==> config.mk <==
export PLATFORM = ihp-sg13g2
export DESIGN_NAME = seq_det_ctrl_flat
export DESIGN_NICKNAME = d
export VERILOG_FILES = /design/src/rtl/seq_det_ctrl_if.sv /design/src/rtl/seq_det_ctrl.sv /design/src/flat_wrapper.sv
export SDC_FILE = /design/constraint.sdc
export NUM_CORES = 1
export LEC_CHECK = 0
export BUFFER_PORTS_ARGS = -buffer_cell sg13g2_buf_2
export CORE_ASPECT_RATIO = 1.4
export CORE_MARGIN = 20
export CORE_UTILIZATION = 55
export CTS_BUF_LIST = sg13g2_buf_4 sg13g2_buf_8 sg13g2_buf_16
export DETAILED_ROUTE_END_ITERATION = 7
export PLACE_DENSITY_LB_ADDON = 0.3
export SETUP_SLACK_MARGIN = 0.1
export SLEW_MARGIN = 40
export SYNTH_ARGS = -nofsm -noshare
export SYNTH_HDL_FRONTEND = slang
export SYNTH_SLANG_ARGS = --single-unit
export TNS_END_PERCENT = 20
==> constraint.sdc <==
create_clock -name clk -period 5 [get_ports clk]
set_clock_uncertainty 0.15 [all_clocks]
set_input_delay 0.75 -clock clk [delete_from_list [all_inputs] [get_ports clk]]
set_output_delay 0.75 -clock clk [all_outputs]
set_load 0.03 [all_outputs]
==> src/rtl/seq_det_ctrl_if.sv <==
// rtl/seq_det_ctrl_if.sv - serial bit stream handshake between source and detector
interface seq_det_ctrl_if;
    logic bit_in;
    logic bit_valid;
    logic bit_ready;

    modport master (
        output bit_in,
        output bit_valid,
        input  bit_ready
    );

    modport slave (
        input  bit_in,
        input  bit_valid,
        output bit_ready
    );
endinterface

==> src/rtl/seq_det_ctrl.sv <==
// rtl/seq_det_ctrl.sv - session controller for overlapping serial pattern detection
module seq_det_ctrl #(
    parameter int MAXLEN = 8,
    parameter int CNTW   = 8,
    parameter int BUDW   = 16,
    localparam int LENW  = $clog2(MAXLEN + 1)
) (
    input  logic              clk,
    input  logic              reset,
    input  logic              start,
    input  logic              abort,
    input  logic [MAXLEN-1:0] cfg_pattern,
    input  logic [LENW-1:0]   cfg_len,
    input  logic [CNTW-1:0]   cfg_target,
    input  logic [BUDW-1:0]   cfg_budget,
    seq_det_ctrl_if.slave     stream,
    output logic              busy,
    output logic              match,
    output logic [CNTW-1:0]   match_count,
    output logic              done,
    output logic              hit,
    output logic              cfg_err
);

    typedef enum logic [1:0] {
        ST_IDLE,
        ST_RUN,
        ST_DONE
    } state_t;

    localparam logic [LENW:0] MAXLEN_L = (LENW + 1)'(MAXLEN);

    state_t            state;
    logic [MAXLEN-1:0] pattern_r;
    logic [LENW-1:0]   len_r;
    logic [CNTW-1:0]   target_r;
    logic [BUDW-1:0]   budget_r;
    logic [MAXLEN-1:0] history;
    logic [LENW-1:0]   fill;
    logic [BUDW-1:0]   bits_seen;

    logic              cfg_bad;
    logic              accept;
    logic [MAXLEN-1:0] history_new;
    logic [MAXLEN-1:0] len_mask;
    logic [LENW:0]     fill_p1;
    logic              fill_full;
    logic [LENW-1:0]   fill_next;
    logic [BUDW-1:0]   bits_seen_new;
    logic              match_now;
    logic [CNTW-1:0]   count_new;
    logic              target_reached;
    logic              budget_reached;

    assign busy             = (state == ST_RUN);
    assign stream.bit_ready = (state == ST_RUN);

    assign cfg_bad = (cfg_len == '0) || ({1'b0, cfg_len} > MAXLEN_L) || (cfg_target == '0);
    assign accept  = stream.bit_valid && (state == ST_RUN);

    always_comb begin
        len_mask = '0;
        for (int i = 0; i < MAXLEN; i++) begin
            len_mask[i] = (i < int'(len_r));
        end
    end

    // fill saturates at len, so fill_full means the window already holds len bits including this one
    assign history_new   = {history[MAXLEN-2:0], stream.bit_in};
    assign fill_p1       = {1'b0, fill} + {{LENW{1'b0}}, 1'b1};
    assign fill_full     = (fill_p1 >= {1'b0, len_r});
    assign fill_next     = fill_full ? len_r : fill_p1[LENW-1:0];
    assign bits_seen_new = bits_seen + {{(BUDW-1){1'b0}}, 1'b1};
    assign match_now     = fill_full && (((history_new ^ pattern_r) & len_mask) == '0);
    assign count_new     = match_count + {{(CNTW-1){1'b0}}, match_now};
    assign target_reached = (count_new == target_r);
    assign budget_reached = (budget_r != '0) && (bits_seen_new == budget_r);

    always_ff @(posedge clk or posedge reset) begin
        if (reset) begin
            state       <= ST_IDLE;
            pattern_r   <= '0;
            len_r       <= '0;
            target_r    <= '0;
            budget_r    <= '0;
            history     <= '0;
            fill        <= '0;
            bits_seen   <= '0;
            match_count <= '0;
            match       <= 1'b0;
            done        <= 1'b0;
            hit         <= 1'b0;
            cfg_err     <= 1'b0;
        end else begin
            match <= 1'b0;
            done  <= 1'b0;
            case (state)
                ST_IDLE: begin
                    if (start) begin
                        pattern_r <= cfg_pattern;
                        len_r     <= cfg_len;
                        target_r  <= cfg_target;
                        budget_r  <= cfg_budget;
                        hit       <= 1'b0;
                        if (cfg_bad) begin
                            state   <= ST_DONE;
                            done    <= 1'b1;
                            cfg_err <= 1'b1;
                        end else begin
                            state       <= ST_RUN;
                            history     <= '0;
                            fill        <= '0;
                            bits_seen   <= '0;
                            match_count <= '0;
                            cfg_err     <= 1'b0;
                        end
                    end
                end
                ST_RUN: begin
                    // abort wins over any bit offered on the same edge
                    if (abort) begin
                        state <= ST_IDLE;
                        hit   <= 1'b0;
                    end else if (accept) begin
                        history     <= history_new;
                        fill        <= fill_next;
                        bits_seen   <= bits_seen_new;
                        match       <= match_now;
                        match_count <= count_new;
                        if (target_reached) begin
                            state <= ST_DONE;
                            done  <= 1'b1;
                            hit   <= 1'b1;
                        end else if (budget_reached) begin
                            state <= ST_DONE;
                            done  <= 1'b1;
                            hit   <= 1'b0;
                        end
                    end
                end
                ST_DONE: begin
                    state <= ST_IDLE;
                end
                default: begin
                    state <= ST_IDLE;
                end
            endcase
        end
    end

endmodule

==> src/flat_wrapper.sv <==
// flat-port wrapper written by rule: the top's interface ports become plain ports
module seq_det_ctrl_flat 
#(
    parameter int MAXLEN = 8,
    parameter int CNTW   = 8,
    parameter int BUDW   = 16,
    localparam int LENW  = $clog2(MAXLEN + 1)
)
  (clk, reset, start, abort, cfg_pattern, cfg_len, cfg_target, cfg_budget, busy, match, match_count, done, hit, cfg_err, stream_bit_in, stream_bit_valid, stream_bit_ready);
  seq_det_ctrl_if stream_i ();
  input  logic clk;
  input  logic reset;
  input  logic start;
  input  logic abort;
  input  logic [MAXLEN-1:0] cfg_pattern;
  input  logic [LENW-1:0] cfg_len;
  input  logic [CNTW-1:0] cfg_target;
  input  logic [BUDW-1:0] cfg_budget;
  output logic busy;
  output logic match;
  output logic [CNTW-1:0] match_count;
  output logic done;
  output logic hit;
  output logic cfg_err;
  input wire logic [$bits(stream_i.bit_in)-1:0] stream_bit_in;
  input wire logic [$bits(stream_i.bit_valid)-1:0] stream_bit_valid;
  output wire logic [$bits(stream_i.bit_ready)-1:0] stream_bit_ready;
  assign stream_i.bit_in = stream_bit_in;
  assign stream_i.bit_valid = stream_bit_valid;
  assign stream_bit_ready = stream_i.bit_ready;
  seq_det_ctrl #(.MAXLEN(MAXLEN), .CNTW(CNTW), .BUDW(BUDW)) u_core (.clk(clk), .reset(reset), .start(start), .abort(abort), .cfg_pattern(cfg_pattern), .cfg_len(cfg_len), .cfg_target(cfg_target), .cfg_budget(cfg_budget), .stream(stream_i), .busy(busy), .match(match), .match_count(match_count), .done(done), .hit(hit), .cfg_err(cfg_err));
endmodule
==> flow_summary.ini, run 1 <==
[routing]
ant_nets = 0
drtIter0Drc = 297
wirelength_um = 16070
post-route-drc-count = 0
wl_per_cell_um = 27.15
first_pass_iters = 4
vias_per_cell = 6.713
vias = 3974

[setup_path]
critPathKind = primary input to flip-flop
start_kind = primary input
worstSetupStartpoint = stream_bit_in
worstPathMaxFanout = 7
r2r-start = u_core.bits_seen[0]$_DFFE_PP0P_
end_kind = flip-flop
worstPathArrival_ns = 2.18
cp_data_required_time_ns = 5.01

[yosys]
netlist_area_um2 = 8515
yosys_register_bits = 77
synth.distinct_cells = 36
synth_area_per_cell_um2 = 16.19
synth_top_area_cell = dfrbpq_1
syn_inst = 526
synth_fp_nets = 568
synthTopCellsByArea = dfrbpq_1 44%, mux2_1 8.7%, o21ai_1 6.3%, a21oi_1 3.4%, nor2_1 3.0%
yosysWarnings = 1
ys_seq_area_frac = 0.4430
synth.top_cell.area_share = 0.4430

[placement]
io_buffer_count = 55
place_congestion = 0.5120
dp_hpwl_um = 12400
post-place-cells = 572

[clock_tree]
htreeDepth = 4
cts_tree = built
clock-sinks = 77
clockRootBuffer = buf_8
cts.clk_slew.worst_paths_ns = 0.03
cts_resized = 0
cts_buffers = 17
cts_setup_buffers = 0
clockBufferDepth = 2
ctsHoldBuffers = 0
clk_latency_ns = 0.29

[pwr]
ir_worst_vdd_uv = 7880
power_uw = 2247
powerDensity_nw_per_um2 = 235.8
p_leak_uw = 0.4060

[run_status]
status = finished with violations
violations = fanout limit

[timing]
setup_viol = 0
maxSlewViolCount = 0
min_period_ns = 2.173
hold_violations = 0
rsz0062_at_grt = no
period_share = 0.4347
drv_fanout = 1
fmax_mhz = 460.1
tns_ns = 0
worstMarginPinSlew_ns = 0.3180
relSlewSlack = 0.8732

[layout]
drive_above_1_share = 0.1351
layout.nets = 633
num_antenna_cells = 0
area_growth_pct = 11.91
stdcell_count = 592
final_util = 0.6340
fill_cells = 758

[floorplan]
die_x_um = 145.2
die_h_um = 187.2
ios = 56
rows = 38
start_util = 0.5665
dieArea_um2 = 27180
tap_cells = 0
design.core.area_um2 = 15030

[grt]
gr-usage-all-layers = 0.08338
grt_overflow = 0
grt_max_degree = 17
grt_first_pass_wirelength_um = 26050
antenna_found_initial = 0
grt_pass1_vias = 3992

[hold_path]
hold_class = flip-flop to flip-flop
hp-start = u_core.bits_seen[15]$_DFFE_PP0P_

[job]
drv_cap = 0
stage by stage:
step                worst slack [ns]  hold slack [ns]  area, µm²
floorplan                      2.554           0.1307       8515
global placement               2.594           0.1519       8764
detailed placement             2.564           0.1562       8764
CTS                            2.856           0.1667       9529
global route                   2.630           0.1824       9529
finish                         2.827           0.1604       9529
metal layers:
layer | vias up | track usage | routed length [µm]
Metal2 | 1824 | 0.2379 | 9088
Metal3 | 121 | 0.1101 | 6014
Metal1 | 2029 | - | -
Metal5 | - | 0 | 0
Metal4 | 0 | 0.001007 | 970
power by group:
group / switching [µW] / internal, µW / total, µW
logic: 226 / 224 / 451
clock network: 200 / 480 / 680
registers: 99.0 / 1020 / 1120
cell usage in the layout (no fill, tap or decap), types with 2 or more instances in the layout:
cell,count
a21o_1,9
or3_1,2
nand4_1,19
xor2_1,10
buf_1,40
o21ai_1,59
nand3b_1,6
nand3_1,18
nor3_1,13
nand2_1,28
mux2_1,41
nand2b_1,16
and2_1,15
a21oi_1,32
nor2b_1,9
and3_1,4
a22oi_1,14
buf_16,16
xnor2_1,15
nor4_1,9
or2_1,4
mux2_2,2
buf_2,55
dfrbpq_1,77
nor2_2,2
inv_1,26
or4_1,3
and4_1,7
nor2_1,35
logic make-up after synthesis:
kind of cell    share of synthesized area
compound gates                     0.1299
simple gates                       0.2142
buf+inv                           0.07821
xor+xnor                          0.04262
mux                               0.09206
flops                              0.4430
layout make-up:
type	instances	area [µm²]	area share
Clock buffer	17	749.3	0.07864
Clock inverter	3	16.33	0.001714
Inverter	23	125.2	0.01314
Multi-Input combinational cell	377	4077	0.4278
Sequential cell	77	3772	0.3958
Timing Repair Buffer	95	789.3	0.08283
sequential cells by signal (all words and copies together) (netlist names), 2 cells and up:
name,flops
u_core.target_r,8
u_core.len_r,4
u_core.pattern_r,8
u_core.bits_seen,16
u_core.history,7
u_core.fill,4
u_core.state,2
u_core.budget_r,16
u_core.match_count,8
critical path, cell delays in order:
cell and delay (ns):
buf_2 0.06, xnor2_1 0.09, a21oi_1 0.06, nor4_2 0.26, nand4_1 0.25, buf_1 0.19, o21ai_1 0.12, nand4_1 0.18
and4_1 0.15, a22oi_1 0.06
synthesized netlist by cell type, drive strengths merged:
cell type	count
and2	15
and3	4
nor4	10
or2	4
xor2	10
nor2	37
nand4	19
nand3b	6
o21ai	59
xnor2	15
a21oi	32
a221oi	1
nor3	13
and4	7
a21o	9
or3	2
nand2b	16
dfrbpq	77
a22oi	14
mux2	43
nand2	29
inv	23
or4	4
nor2b	10
nand3	18
buf	49
final timing paths:
path | endpoint | slack (ns) | depth (start not counted)
max | u_core.state[0]$_DFFE_PP0P_ | 2.83 | 10
min in group asynchronous | u_core.bits_seen[7]$_DFFE_PP0P_ | 0.54 | 2
min | u_core.bits_seen[15]$_DFFE_PP0P_ | 0.16 | 1
max reg2reg | u_core.hit$_DFFE_PP0P_ | 2.95 | 9
max in group asynchronous | u_core.history[5]$_DFFE_PP0P_ | 3.18 | 6
min reg2reg | u_core.bits_seen[15]$_DFFE_PP0P_ | 0.16 | 1
No activity file was read; power rests on OpenSTA's default activity.
==> run 2: changes to the inputs <==
--- a/config.mk
+++ b/config.mk
@@ -8,7 +8,7 @@
 export BUFFER_PORTS_ARGS = -buffer_cell sg13g2_buf_2
 export CORE_ASPECT_RATIO = 1.4
 export CORE_MARGIN = 20
-export CORE_UTILIZATION = 55
+export CORE_UTILIZATION = 54
 export CTS_BUF_LIST = sg13g2_buf_4 sg13g2_buf_8 sg13g2_buf_16
 export DETAILED_ROUTE_END_ITERATION = 7
 export PLACE_DENSITY_LB_ADDON = 0.3
==> constraint.sdc (replaced) <==
create_clock -name clk -period 1.8 [get_ports clk]
set_clock_uncertainty 0.15 [all_clocks]
set_input_delay 0.27 -clock clk [delete_from_list [all_inputs] [get_ports clk]]
set_output_delay 0.27 -clock clk [all_outputs]
set_load 0.03 [all_outputs]
==> flow_summary.ini, run 2 (synthesized netlist as in run 1, its figures left out) <==
[setup_path]
critPathKind = flip-flop to flip-flop
worstPathArrival_ns = 1.79
worstSetupStartpoint = u_core.len_r[1]$_DFFE_PP0P_
worstPathMaxFanout = 6
r2r_end = u_core.state[0]$_DFFE_PP0P_
start_kind = flip-flop
reg2regPathDepth = 12
end_kind = flip-flop
cp_data_required_time_ns = 1.81
r2r-start = u_core.len_r[1]$_DFFE_PP0P_
rrSetupSlack_ns = 0.03

[layout]
area_growth_pct = 20.71
layout.nets = 694
num_antenna_cells = 0
multi_input_area_um2 = 4102
reg_top3 = u_core.bits_seen: 16 flops, u_core.budget_r: 16 flops
fill_cells = 699
seq_area_um2 = 3785
drive_above_1_share = 0.1639
final_cell_mix = 70 x dfrbpq_1, 65 x buf_2, 64 x buf_1
layout_commonest_cell = dfrbpq_1

[timing]
worstMarginPinSlew_ns = 0.2505
hold_ws_ns = 0.02386
drv_fanout = 1
relSlewSlack = 0.9001
min_period_ns = 1.771
maxSlewViolCount = 0
rsz0062_at_grt = yes
fmax_mhz = 564.5
hold_violations = 0
period_share = 0.9841
setup_viol = 0
fin_ws_ns = 0.02856

[placement]
place_congestion = 0.5192
pre_cts_ws_ns = 0.01080
dp_hpwl_um = 12460
io_buffer_count = 55

[routing]
wl_per_cell_um = 25.39
drtIter0Drc = 259
vias_per_cell = 6.538
first_pass_iters = 4
post-route-drc-count = 0
ant_nets = 0
vias = 4269
wirelength_um = 16580

[floorplan]
dieArea_um2 = 27560
die_h_um = 188.6
design.core.area_um2 = 15170
rows = 38
die_x_um = 146.1
tap_cells = 0
start_util = 0.5614
ios = 56

[hold_path]
hp-start = cfg_budget[12]
holdPathEnd = u_core.budget_r[12]$_DFFE_PP0P_
holdPathStages = 2
hold_class = primary input to flip-flop

[grt]
grt_pass1_vias = 4007
grt_max_degree = 17
antenna_found_initial = 0
gr-usage-all-layers = 0.08215
grt_overflow = 0
grt_first_pass_wirelength_um = 25910

[pwr]
p_leak_uw = 0.3848
ir_worst_vdd_uv = 10230
powerDensity_nw_per_um2 = 619.2

[clock_tree]
cts_tree = built
htreeDepth = 4
clockBufferDepth = 2
clk_latency_ns = 0.31
cts_buffers = 17
clock-sinks = 77
clockRootBuffer = buf_8
cts.clk_slew.worst_paths_ns = 0.03

[run_status]
status = finished with violations
violations = fanout limit

[job]
drv_cap = 0
## run 2: cell types whose count changed in the layout (fill, tap and decap cells not counted), sizes merged
cell	delta
dlygate4sd3	+24
buf	+37
## run 2: timing repair
action / 4_1_cts / 5_1_grt
hold buffers: 5 / 19
endpoints found under the hold margin: 5 / 19
setup buffers: 6 / 13
resized for setup: 7 / 8
pin swaps: 5 / 13
endpoints found under the setup margin: 5 / 15
## run 2: layer usage
layer / track usage / routed length (µm)
Metal5: 0 / 0
Metal4: 0.003639 / 964
Metal3: 0.1074 / 6163
Metal2: 0.2334 / 9450
## run 2: how the worst max path moves through the flow
stage / to / slack [ns] / depth (start not counted)
floorplan: u_core.done$_DFF_PP0_ / 0.16 / 10
finish: u_core.state[0]$_DFFE_PP0P_ / 0.03 / 12
detailed placement: u_core.state[1]$_DFFE_PP0P_ / 0.01 / 9
CTS: u_core.state[1]$_DFFE_PP0P_ / 0.10 / 9
global route: u_core.state[0]$_DFFE_PP0P_ / -0.10 / 12
global placement: u_core.done$_DFF_PP0_ / 0.07 / 10
## run 2: per-stage QoR
stage               std cells  total power [µW]  setup TNS [ns]  instance area (µm²)    util
floorplan                 526              4130               0                 8517       -
CTS                       621              6312               0                 9845  0.6490
detailed placement        590              4373               0                 8930  0.5888
global route              653              6632         -0.4458                10280  0.6776
finish                    653              6364               0                10280  0.6776
global placement          590              4325               0                 8930  0.5888
## run 2: power breakdown
| part | switching [µW] | internal (µW) | total, µW |
|---|---|---|---|
| combinational | 649 | 717 | 1370 |
| sequential | 280 | 2840 | 3120 |
| clock | 548 | 1330 | 1880 |
| total | 1480 | 4890 | 6360 |
## run 2: final cells by class
class | instances | area share
flip-flops and latches | 77 | 0.3682
clock buffers | 17 | 0.07290
clock inverters | 3 | 0.001589
inverters | 23 | 0.01236
repair buffers | 156 | 0.1458
multi-input cells | 377 | 0.3991
## run 2: critical path, stage by stage, from the launching register on
cell and delay (ns):
dfrbpq_2 0.20, buf_1 0.10, nand2_1 0.05, a21oi_1 0.07, nor4_2 0.23, nand4_1 0.14
buf_2 0.14, buf_2 0.09, o21ai_1 0.12, a22oi_1 0.12, buf_1 0.09, buf_1 0.06
a22oi_1 0.07
==> run 3: changes to the inputs <==
--- a/config.mk
+++ b/config.mk
@@ -8,7 +8,7 @@
 export BUFFER_PORTS_ARGS = -buffer_cell sg13g2_buf_2
 export CORE_ASPECT_RATIO = 1.4
 export CORE_MARGIN = 20
-export CORE_UTILIZATION = 54
+export CORE_UTILIZATION = 55
 export CTS_BUF_LIST = sg13g2_buf_4 sg13g2_buf_8 sg13g2_buf_16
 export DETAILED_ROUTE_END_ITERATION = 7
 export PLACE_DENSITY_LB_ADDON = 0.3
==> constraint.sdc (replaced) <==
create_clock -name clk -period 1.9 [get_ports clk]
set_clock_uncertainty 0.15 [all_clocks]
set_input_delay 0.285 -clock clk [delete_from_list [all_inputs] [get_ports clk]]
set_output_delay 0.285 -clock clk [all_outputs]
set_load 0.03 [all_outputs]
==> flow_summary.ini, run 3 (synthesized netlist as in run 1, its figures left out) <==
[floorplan]
die_x_um = 145.2
dieArea_um2 = 27180
tap_cells = 0
die_h_um = 187.2
rows = 38
ios = 56
design.core.area_um2 = 15030
start_util = 0.5665

[setup_path]
end_kind = flip-flop
path_depth = 10
path_delay_family = simple AND/OR/NAND/NOR gates
cpMostUsedCell = nand4_1
worstPathMaxFanout = 5
worstPathArrival_ns = 1.82
critPathKind = flip-flop to flip-flop
start_kind = flip-flop
slowest_delay_ns = 0.24
critical-path-slowest-cell = and4_2
reg2regPathDepth = 10
cp_data_required_time_ns = 1.92
cp_num_buf_inv = 2
crit_chain = nor2b_2 -> buf_1 -> and2_1 -> nor4_2 -> and4_2 -> buf_1 -> nand4_1 -> nand4_1 -> nand4_1 -> nand2_1

[pwr]
p_switching_uw = 1399
sw_frac_of_total = 0.2334
power_frac_seq = 0.493
power.internal_uw = 4594
powerDensity_nw_per_um2 = 611.2
power_frac_clock = 0.297
comb_power_share = 0.210
power_uw = 5993
p_leak_uw = 0.3970
ir_worst_vdd_uv = 6642

[hold_path]
holdPathStages = 2
hold_class = primary input to flip-flop

[routing]
ant_nets = 0
wl_metal3_um = 6096
wirelength_um = 16560
route.metal4.wl_um = 969
drtIter0Drc = 279
first_pass_iters = 7
vias = 4167
post-route-drc-count = 0
wl_per_cell_um = 26.66
wl_metal2_um = 9481
vias_per_cell = 6.710

[timing]
period_share = 0.9469
tns_ns = 0
relSlewSlack = 0.9001
maxSlewViolCount = 0
fmax_mhz = 555.9
drv_fanout = 1
rsz0062_at_grt = yes
min_period_ns = 1.799
setup_viol = 0
worstMarginPinSlew_ns = 0.2505
hold_violations = 0
fin_ws_ns = 0.1010

[layout]
layout_commonest_cell = dfrbpq_1
stdcell_count = 621
reg_top3 = u_core.bits_seen: 16 flops, u_core.budget_r: 16 flops
drive_above_1_share = 0.1546
num_antenna_cells = 0
layout.nets = 662
area_growth_pct = 15.15
final_cell_mix = 71 x dfrbpq_1, 62 x buf_1, 59 x o21ai_1, 59 x buf_2, 41 x mux2_1

[placement]
post-place-cells = 588
dp_hpwl_um = 12640
io_buffer_count = 55
pre_cts_ws_ns = 0.04038
place_congestion = 0.5220

[grt]
gr-usage-all-layers = 0.08367
grt_overflow = 0
grt_max_degree = 17
grt_first_pass_wirelength_um = 25810
grt_pass1_vias = 3898
antenna_found_initial = 0

[run_status]
violations = fanout limit
status = finished with violations

[clock_tree]
cts_buffers = 17
cts.clk_slew.worst_paths_ns = 0.03
clock-sinks = 77
cts_tree = built
htreeDepth = 4
clockBufferDepth = 2
clk_latency_ns = 0.29
clockRootBuffer = buf_8

[job]
drv_cap = 0
## run 3: cell types whose count changed in the layout (fill, tap and decap cells not counted), moves of 2 or more
cell,change
dlygate4sd3_1,-23
buf_1,-2
a21oi_2,-2
buf_2,-6
buf_4,-2
a21oi_1,+2
## run 3: metal layers
metal / GRT usage / share of wire / vias to the layer above
Metal5: 0 / 0.00066 / -
Metal4: 0.001175 / 0.059 / 6
Metal3: 0.1073 / 0.37 / 156
Metal2: 0.2428 / 0.57 / 1914
Metal1: - / - / 2091
## run 3: power by group through the flow
| stage | Clock, µW | Sequential, µW | Combinational (µW) |
|---|---|---|---|
| floorplan | 0 | 2840 | 1070 |
| global placement | 0 | 2950 | 1150 |
| detailed placement | 0 | 2960 | 1180 |
| CTS | 1800 | 2950 | 1210 |
| global route | 1870 | 3000 | 1380 |
| finish | 1780 | 2960 | 1260 |
## run 3: timing repair
action | in CTS | in global routing
endpoints found under the setup margin | 4 | 9
pin swaps | 2 | 10
hold buffers | 0 | 1
endpoints found under the hold margin | 0 | 1
setup buffers | 1 | 11
gates resized for setup | 2 | 10
## run 3: final timing paths
path                       slack [ns]                        start                         endpoint
min in group asynchronous        0.08                        reset   u_core.target_r[0]$_DFFE_PP0P_
setup reg to reg                 0.10  u_core.len_r[3]$_DFFE_PP0P_            u_core.done$_DFF_PP0_
hold reg to reg                  0.16       u_core.hit$_DFFE_PP0P_           u_core.hit$_DFFE_PP0P_
setup / recovery                 0.10  u_core.len_r[3]$_DFFE_PP0P_            u_core.done$_DFF_PP0_
max in group asynchronous        0.94                        reset  u_core.bits_seen[5]$_DFFE_PP0P_
hold / removal                   0.03                cfg_budget[5]   u_core.budget_r[5]$_DFFE_PP0P_
## run 3: cell type report
type	instances	area (µm²)
clock buffers	17	749.3
clock inverters	3	16.33
fillers	712	5225
inverters	23	127.0
multi-input cells	377	4081
flip-flops and latches	77	3783
repair buffers	124	1049
## run 3: per-stage QoR
stage                     hold slack [ns]  instance area [µm²]  utilization
after floorplan                    0.1307                 8517            -
after global placement             0.1505                 8901       0.5922
after detailed placement           0.1569                 8901       0.5922
after CTS                        0.006397                 9678       0.6439
after global routing             0.005375                 9805       0.6523
final                             0.02933                 9805       0.6523
